===== src/rtl/rf_pkg.sv =====
// rtl/rf_pkg.sv - shared state type and write-port arbitration for register_file_mp
package rf_pkg;

  typedef enum logic {
    CLEAR = 1'b0,
    READY = 1'b1
  } rf_state_e;

  localparam int MAX_WPORTS = 16;
  localparam int MAX_ADDRW  = 16;
  localparam int WIDXW      = $clog2(MAX_WPORTS);

  typedef struct packed {
    logic             hit;
    logic             multi;
    logic [WIDXW-1:0] idx;
  } rf_win_t;

  // Later ports overwrite idx, so the highest enabled matching port wins; x0 never matches.
  function automatic rf_win_t rf_winner(
    input logic [MAX_WPORTS-1:0]           en,
    input logic [MAX_WPORTS*MAX_ADDRW-1:0] addrs,
    input logic [MAX_ADDRW-1:0]            addr
  );
    rf_win_t r;
    r = '0;
    for (int p = 0; p < MAX_WPORTS; p++) begin
      if (en[p] && (addrs[p*MAX_ADDRW +: MAX_ADDRW] == addr) && (addr != '0)) begin
        r.multi = r.multi | r.hit;
        r.hit   = 1'b1;
        r.idx   = WIDXW'(p);
      end
    end
    return r;
  endfunction

endpackage


===== src/rtl/rf_clear_seq.sv =====
// rtl/rf_clear_seq.sv - post-reset clear sequencer: walks x1..x(SIZE-1) to zero, then raises ready
module rf_clear_seq
  import rf_pkg::*;
#(
  parameter  int SIZE  = 32,
  localparam int ADDRW = $clog2(SIZE)
) (
  input  logic             clk,
  input  logic             reset,
  output logic             clr_en,
  output logic [ADDRW-1:0] clr_addr,
  output logic             ready
);

  rf_state_e        r_state;
  logic [ADDRW-1:0] r_clr_idx;
  logic             r_ready;

  always_ff @(posedge clk) begin
    if (reset) begin
      r_state   <= CLEAR;
      r_clr_idx <= ADDRW'(1);
      r_ready   <= 1'b0;
    end else if (r_state == CLEAR) begin
      r_clr_idx <= r_clr_idx + ADDRW'(1);
      if (r_clr_idx == ADDRW'(SIZE - 1)) begin
        r_state <= READY;
        r_ready <= 1'b1;
      end
    end
  end

  assign clr_en   = (r_state == CLEAR) && !reset;
  assign clr_addr = r_clr_idx;
  assign ready    = r_ready;

endmodule


===== src/rtl/register_file_mp.sv =====
// rtl/register_file_mp.sv - multi-port integer register file with x0, bypass and collision flag
module register_file_mp
  import rf_pkg::*;
#(
  parameter  int WORDSIZE = 64,
  parameter  int SIZE     = 32,
  parameter  int NREAD    = 2,
  parameter  int NWRITE   = 1,
  parameter  int BYPASS   = 1,
  localparam int ADDRW    = $clog2(SIZE)
) (
  input  logic                       clk,
  input  logic                       reset,
  input  logic [NWRITE-1:0]          write_en,
  input  logic [NWRITE*ADDRW-1:0]    write_addr,
  input  logic [NWRITE*WORDSIZE-1:0] write_data,
  input  logic [NREAD*ADDRW-1:0]     read_addr,
  output logic [NREAD*WORDSIZE-1:0]  read_data,
  output logic                       ready,
  output logic                       write_conflict
);

  logic                           w_clr_en;
  logic [ADDRW-1:0]               w_clr_addr;
  logic                           w_ready;
  logic [MAX_WPORTS-1:0]          w_en_pad;
  logic [MAX_WPORTS*MAX_ADDRW-1:0] w_addr_pad;
  rf_win_t                        w_win [SIZE];
  logic                           w_any_multi;
  logic [ADDRW-1:0]               w_ra [NREAD];
  logic [WORDSIZE-1:0]            r_mem [1:SIZE-1];
  logic                           r_conflict;

  rf_clear_seq #(.SIZE(SIZE)) u_clear_seq (
    .clk      (clk),
    .reset    (reset),
    .clr_en   (w_clr_en),
    .clr_addr (w_clr_addr),
    .ready    (w_ready)
  );

  // Enables are masked by ready so CLEAR ignores writes, bypass and conflicts in one place.
  always_comb begin
    w_en_pad   = '0;
    w_addr_pad = '0;
    for (int p = 0; p < NWRITE; p++) begin
      w_en_pad[p]                       = write_en[p] & w_ready;
      w_addr_pad[p*MAX_ADDRW +: ADDRW] = write_addr[p*ADDRW +: ADDRW];
    end
  end

  always_comb begin
    w_any_multi = 1'b0;
    for (int i = 0; i < SIZE; i++) begin
      w_win[i]    = rf_winner(w_en_pad, w_addr_pad, MAX_ADDRW'(i));
      w_any_multi = w_any_multi | w_win[i].multi;
    end
  end

  always_ff @(posedge clk) begin
    for (int i = 1; i < SIZE; i++) begin
      if (w_clr_en && (w_clr_addr == ADDRW'(i))) begin
        r_mem[i] <= '0;
      end else if (w_win[i].hit) begin
        r_mem[i] <= write_data[int'(w_win[i].idx)*WORDSIZE +: WORDSIZE];
      end
    end
  end

  always_ff @(posedge clk) begin
    if (reset) begin
      r_conflict <= 1'b0;
    end else begin
      r_conflict <= w_any_multi;
    end
  end

  always_comb begin
    for (int q = 0; q < NREAD; q++) begin
      w_ra[q] = read_addr[q*ADDRW +: ADDRW];
    end
  end

  always_comb begin
    read_data = '0;
    for (int q = 0; q < NREAD; q++) begin
      if (w_ready && (w_ra[q] != '0)) begin
        if ((BYPASS != 0) && w_win[w_ra[q]].hit) begin
          read_data[q*WORDSIZE +: WORDSIZE] =
            write_data[int'(w_win[w_ra[q]].idx)*WORDSIZE +: WORDSIZE];
        end else begin
          read_data[q*WORDSIZE +: WORDSIZE] = r_mem[w_ra[q]];
        end
      end
    end
  end

  assign ready          = w_ready;
  assign write_conflict = r_conflict;

endmodule


===== config.mk =====
export PLATFORM = ihp-sg13g2
export DESIGN_NAME = register_file_mp
export DESIGN_NICKNAME = d
export VERILOG_FILES = /design/src/rtl/rf_pkg.sv /design/src/rtl/rf_clear_seq.sv /design/src/rtl/register_file_mp.sv
export SDC_FILE = /design/constraint.sdc
export NUM_CORES = 2
export LEC_CHECK = 0
export BUFFER_PORTS_ARGS = -buffer_cell sg13g2_buf_2
export CORE_MARGIN = 24
export CORE_UTILIZATION = 55
export DETAILED_ROUTE_END_ITERATION = 12
export PLACE_DENSITY_LB_ADDON = 0.3
export SYNTH_ARGS = -nofsm -noshare
export SYNTH_HDL_FRONTEND = slang
export SYNTH_SLANG_ARGS = --single-unit

===== constraint.sdc =====
create_clock -name clk -period 2.5 [get_ports clk]
set_input_delay 0.125 -clock clk [delete_from_list [all_inputs] [get_ports clk]]
set_output_delay 0.125 -clock clk [all_outputs]
set_load 0.02 [all_outputs]

# Word-level counts from Yosys, hierarchy flattened
# Memory sizes are Yosys's and may differ from the RTL's.
# Index checks and enable logic that the tools add are counted.
op_classes:
  addsub: 1
  reduce_logical: 69
  shifts: 33
  n_eq_ne: 62
  bitwise_logic: 65
  magnitude_cmp: 2
  mux: 229
op_table:
  columns: ["cell", "n"]
  rows:
  - ["$mux W64", 35]
  - ["$shiftx A64 B11 Y64", 33]
  - ["$mux W6", 35]
  - ["$eq A5 B5 Y1 const B", 32]
  - ["$mux W1", 157]
  - ["$eq A5 B4 Y1 const B", 16]
  - ["$logic_and A1 B1 Y1", 65]
  - ["$or A1 B1 Y1", 61]
  - ["$bmux W6 S5", 2]
  - ["$eq A5 B3 Y1 const B", 8]
  - ["$eq A5 B2 Y1 const B", 4]
  - ["$ge A6 B6 Y1 const B", 2]
  - ["$not A5 Y6", 2]
  - ["$eq A5 B1 Y1 const B", 2]
  - ["$reduce_bool A5 Y1", 2]
  - ["$add A5 B1 Y5 const B", 1]
  - ["$reduce_and A2 Y1", 1]
  - ["$and A1 B1 Y1", 1]
  - ["$logic_not A1 Y1", 1]
  - ["$not A1 Y1", 1]
word_totals:
  register_bits: 8
  ramBits: 1984
  word_cells: 466
  in_bits: 82
  output_inout_bits: 130
  n_memories: 1
memory_table:
  columns: ["name", "depth", "width", "read_ports", "rd_ports_with_merged_regs", "write_ports", "line", "source"]
  rows:
  - ["r_mem", 31, 64, 2, 0, 31, "register_file_mp.sv:31", "logic [WORDSIZE-1:0] r_mem [1:SIZE-1];"]

# Logic depth before layout (Yosys ltp)
logic_depth:
  word_depth: 33
  depth_mapped: 13
  ltp_nobuf: 6

# Hierarchy
# A second synthesis with hierarchy kept.
hier_totals:
  cells_unflattened: 10113
  area_unflattened_um2: 199560.1
modules_own_cells:
  columns: ["module", "area_each_um2", "n_inst", "seq_area_each_um2", "cells_each"]
  rows:
  - ["register_file_mp", 198972.2, 1, 97193.8, 10080]
  - ["rf_clear_seq", 587.9, 1, 342.9, 33]

# Least setup slack after synthesis
# No wires, ideal clock.
synth_timing:
  path_kind: "flip-flop to output port"
  startpoint: "register u_clear_seq.r_ready, in the netlist u_clear_seq.ready"
  endpoint: "output port read_data[100]"
  arrival_time_ps: 1487
  required_time_ps: 2375
  n_path_buf: 6
  path_stages_with_launch: 13
  slack_ps: 888
  path_cell_list: "dfrbpq_1 -> buf_8 -> nand3b_1 -> buf_4 -> or4_1 -> a221oi_1 -> a221oi_1 -> buf_4 -> or2_1 -> buf_4 -> buf_16 -> buf_16 -> a21oi_2"
synth_between:
  elab_chain_len: 8
  word_cells_on_any_way: 69
  cone_classes: "36 x mux; 1 x bitwise; 32 x reduce/logical"
synth_lines:
  columns: ["item", "line", "source"]
  rows:
  - ["from (decl)", "rf_clear_seq.sv:17", "logic r_ready;"]
  - ["from (signal assigned)", "rf_clear_seq.sv:23", "r_ready <= 1'b0;"]
  - ["from (signal assigned)", "rf_clear_seq.sv:28", "r_ready <= 1'b1;"]
  - ["$and A1 B1 Y1", "register_file_mp.sv:47", "w_en_pad[p] = write_en[p] & w_ready;"]
  - ["$logic_and A1 B1 Y1", "rf_pkg.sv:28", "if (en[p] && (addrs[p*MAX_ADDRW +: MAX_ADDRW] == addr) && (addr != '0)) begin"]
  - ["$mux W6", "rf_pkg.sv:28", null]
  - ["$bmux W6 S5", "register_file_mp.sv:88", "if ((BYPASS != 0) && w_win[w_ra[q]].hit) begin"]
  - ["$mux W6 (2 in a row)", null, null]
  - ["$mux W64", "register_file_mp.sv:88", null]
  - ["$mux W64 (*)", "register_file_mp.sv:87", "if (w_ready && (w_ra[q] != '0)) begin"]
  - ["to (decl)", "register_file_mp.sv:18", "output logic [NREAD*WORDSIZE-1:0] read_data,"]
# Every way passes the cells marked *; elsewhere a longest branch is shown, timed or not. The select of a mux whose other input is x is not followed.

# Final worst setup path
layout_timing:
  startpoint: "input port read_addr[0]"
  endpoint: "output port read_data[57]"
layout_between:
  elab_chain_len: 7
  word_cells_on_any_way: 10
  cone_classes: "1 x shift; 5 x mux; 1 x bitwise; 2 x reduce/logical; 1 x memory"
layout_lines:
  columns: ["item", "line", "source"]
  rows:
  - ["from (decl)", "register_file_mp.sv:17", "input logic [NREAD*ADDRW-1:0] read_addr,"]
  - ["$not A5 Y6 (not written as such)", "register_file_mp.sv:88, register_file_mp.sv:90", null]
  - ["$bmux W6 S5", "register_file_mp.sv:88, register_file_mp.sv:90", null]
  - ["$mux W6 (not written as such) (2 in a row)", "register_file_mp.sv:90", "write_data[int'(w_win[w_ra[q]].idx)*WORDSIZE +: WORDSIZE];"]
  - ["$shiftx A64 B11 Y64", "register_file_mp.sv:90", null]
  - ["$mux W64", "register_file_mp.sv:88", null]
  - ["$mux W64 (*)", "register_file_mp.sv:87", null]
# Marks and branches as above.

==> results by group <==
Timing
  • Pins over their fanout limit: 7
  • Final setup violation count: 0
  • Final setup margin: 0.08635 ns
  • Unrepaired setup endpoints after global routing: yes
  • Worst slew pin tran: 0.7929 ns
  • Final hold vios: 0
  • Fin crit share: 96.55%
  • Final Max Tran Viols: 0
  • Slew headroom: 68.38%
  • Tmin final: 2.414 ns
  • Sum Neg Setup Slack: 0 ns
  • Clk_skew: 0.01454 ns
  • Max Clock Freq: 414.3 MHz

Worst setup path
  • CP Capture Type: output pin
  • CP Data Arrival Time: 2.29 ns
  • Critical Path Start Type: primary input
  • CP Cell Sequence: buf_2 > buf_2 > nor2b_1 > buf_8 > buf_2 > buf_1 > a221oi_1 > a221oi_1 > and3_1 > nor3_1 > buf_2
  • Crit-path slowest cell: a221oi_1
  • Crit path kind: in2out
  • CP max FO: 8
  • Slowest cell delay on critical path: 0.29 ns
  • Most Frequent Cell on Critical Path: buf_2
  • Bufs and invs on worst path: 6
  • Critical Path RT: 2.38 ns
  • Top cell family by delay on the critical path: buffers and inverters

Route
  • Wirelength, routed: 728100 microns
  • Drt wl/cell: 42.44 microns
  • Routed via count: 120329
  • DRT antenna net count: 0
  • DRC viols: 0
  • Drt pass-1 iters: 6
  • 1st-iter DRT viols: 12801
  • Via density: 7.014

Floorplan
  • Die area: 0.4616 sq mm
  • FP Rows: 166
  • Initial Util: 55.36%
  • I/O Pins: 212
  • Die width: 679.4 microns
  • Core Box Area: 0.3961 sq mm
  • N_taps: 0
  • DIE HEIGHT: 679.4 microns

Clock tree
  • CTS buffer count: 330
  • H-tree depth: 6
  • Clock transition at path regs: 0.02 ns
  • Clock Path Buffers: 4
  • TritonCTS clock tree: done
  • Num Clock Sinks: 1991
  • Clk Latency, worst-skew pair: 0.47 ns
  • CTS root buf: buf_16

Pwr
  • Leakage: 10.08 uW
  • PwrDens: 304.4 mW/mm^2
  • Max rail drop VDD: 0.01516 V
  • Pwr Total: 78840 uW

Synthesis
  • Count leader, synth: nand2_1
  • Synth top area cells: dfrbpq_1 44%, nand2_1 13%, a21oi_1 8.8%, mux4_1 7.4%, mux2_1 7.0%
  • Synth top cells by count: 4073 x nand2_1, 2122 x a21oi_1, 1991 x dfrbpq_1, 848 x mux2_1, 680 x buf_2
  • Seq cells post-synth: 1991
  • Post-synthesis sequential area ratio: 44.48%
  • YS warnings: 2
  • Synth top area share: 44.48%
  • Synth cell types: 39
  • Post-Syn Area: 0.2193 sq mm
  • Post-Syn Instances: 13620
  • Dominant cell type by area after synthesis: dfrbpq_1
  • Syn Area/Cell: 16.10 sq um
  • Primary FF master, synth: dfrbpq_1

Final layout
  • Area Overhead vs Synth: 18.10%
  • FILL cells: 19367
  • Share of layout cells above drive strength 1: 7.778%
  • Total Nets Final: 17202

Flow run
  • MaxCap Viol Count: 0

Placed design
  • DP Wirelength: 569400 microns
  • Placer Congestion: 0.5881
  • Number of I/O port buffers: 210
  • Pre-CTS setup slack: -0.1144 ns

Global route
  • Grt total ovfl: 0
  • Total GRT Usage: 19.37%
  • Largest net degree at the start of global routing: 17
  • Vias in the first global route: 109475
  • Initial antenna violation count: 26
  • First-pass GRT wire length: 994100 microns

Status
  • Violated checks: max-fanout violations
  • Status: finished, violations left

Worst hold path
  • Hold Path Class: in2reg
[sequential cells by signal, summed over array words and instances, names as in the netlist]
register / flops
r_mem: 1984
u_clear_seq.clr_addr: 5
u_clear_seq.r_state: 1
u_clear_seq.ready: 1
[layout make-up]
| type | count | area, sq um | area share (%) |
|---|---|---|---|
| flip-flops and latches | 1991 | 97540 | 37.66 |
| multi-input cells | 10022 | 105500 | 40.75 |
| tie cells | 1992 | 14460 | 5.583 |
| clock inverters | 1 | 5.443 | 0.002102 |
| clock buffers | 337 | 15290 | 5.903 |
| inverters | 13 | 76.20 | 0.02943 |
| diodes | 30 | 163.3 | 0.06306 |
| repair buffers | 2770 | 25920 | 10.01 |
[power breakdown]
group	total (uW)	internal, uW	switching, uW
logic	4940	1960	2980
registers	43600	43500	141
clock network	30300	19600	10600
total	78800	65100	13800
[worst paths after layout]
kind / startpoint / end / slack (ns) / depth (start not counted)
worst max-delay path: read_addr[0] / read_data[57] / 0.09 / 11
worst max register to register: u_clear_seq.ready$_SDFFE_PP0P_ / r_mem[26][34]$_SDFFCE_PN0P_ / 0.37 / 9
worst min-delay path: write_data[8] / r_mem[15][8]$_SDFFCE_PN0P_ / 0.24 / 4
worst min register to register: r_mem[18][36]$_SDFFCE_PN0P_ / r_mem[18][36]$_SDFFCE_PN0P_ / 0.31 / 2
[per-layer routing]
metal | GRT usage (%) | vias up | wire (microns)
Metal5 | 0.7710 | - | 11650
Metal1 | - | 53954 | -
Metal4 | 3.322 | 572 | 88780
Metal2 | 42.04 | 56983 | 295900
Metal3 | 32.37 | 8820 | 331900
[metrics by stage]
stage / instances / area [sq um] / utilization, % / hold slack (ns)
detailed placement: 16706 / 241300 / 60.93 / 0.2974
global placement: 16705 / 241300 / 60.93 / 0.2948
CTS: 17114 / 257900 / 65.11 / 0.04830
global route: 17140 / 258900 / 65.36 / 0.08566
finish: 17156 / 259000 / 65.39 / 0.2400
floorplan: 15610 / 233700 / - / 0.2817
[timing repair]
| item | CTS | global route |
|---|---|---|
| resized for setup | 25 | 93 |
| endpoints found under the hold margin | 835 | 0 |
| setup buffers | 5 | 12 |
| setup endpoints to repair | 126 | 89 |
| hold buffers | 65 | 0 |
| pin swaps | 5 | 11 |
[layout by cell type (no fill, tap or decap), types with 33 or more instances in the layout]
cell type	instances
nand2_1	4073
a21oi_1	2109
tiehi	1991
dfrbpq_1	1990
buf_1	1791
mux2_1	844
buf_2	608
o21ai_1	435
mux4_1	423
nor2_1	411
nand3_1	371
buf_16	354
nand2b_1	284
a221oi_1	239
buf_8	152
nor3_1	139
buf_4	137
a22oi_1	133
or2_1	113
nand4_1	111
nor4_1	93
and2_1	71
dlygate4sd3_1	65
a21oi_2	43
and4_1	33
[cells by family after synthesis]
group | after synthesis | share of synthesized area (%)
buf+inv | 1605 | 7.488
mux | 1271 | 14.37
compound gates | 2962 | 13.04
xor+xnor | 11 | 0.07282
other cells | 2 | 0.006620
flops | 1991 | 44.48
simple gates | 5778 | 20.55
[worst register-to-register path: cells and delay by family, from the launching register on]
family                 cells  stage delay (ns)
AO/OA/AOI/OAI              1             0.08
buffers and inverters      3             0.74
flip-flops                 1             0.20
AND/OR/NAND/NOR            5             0.97
Power figures use the tool's default switching activity.
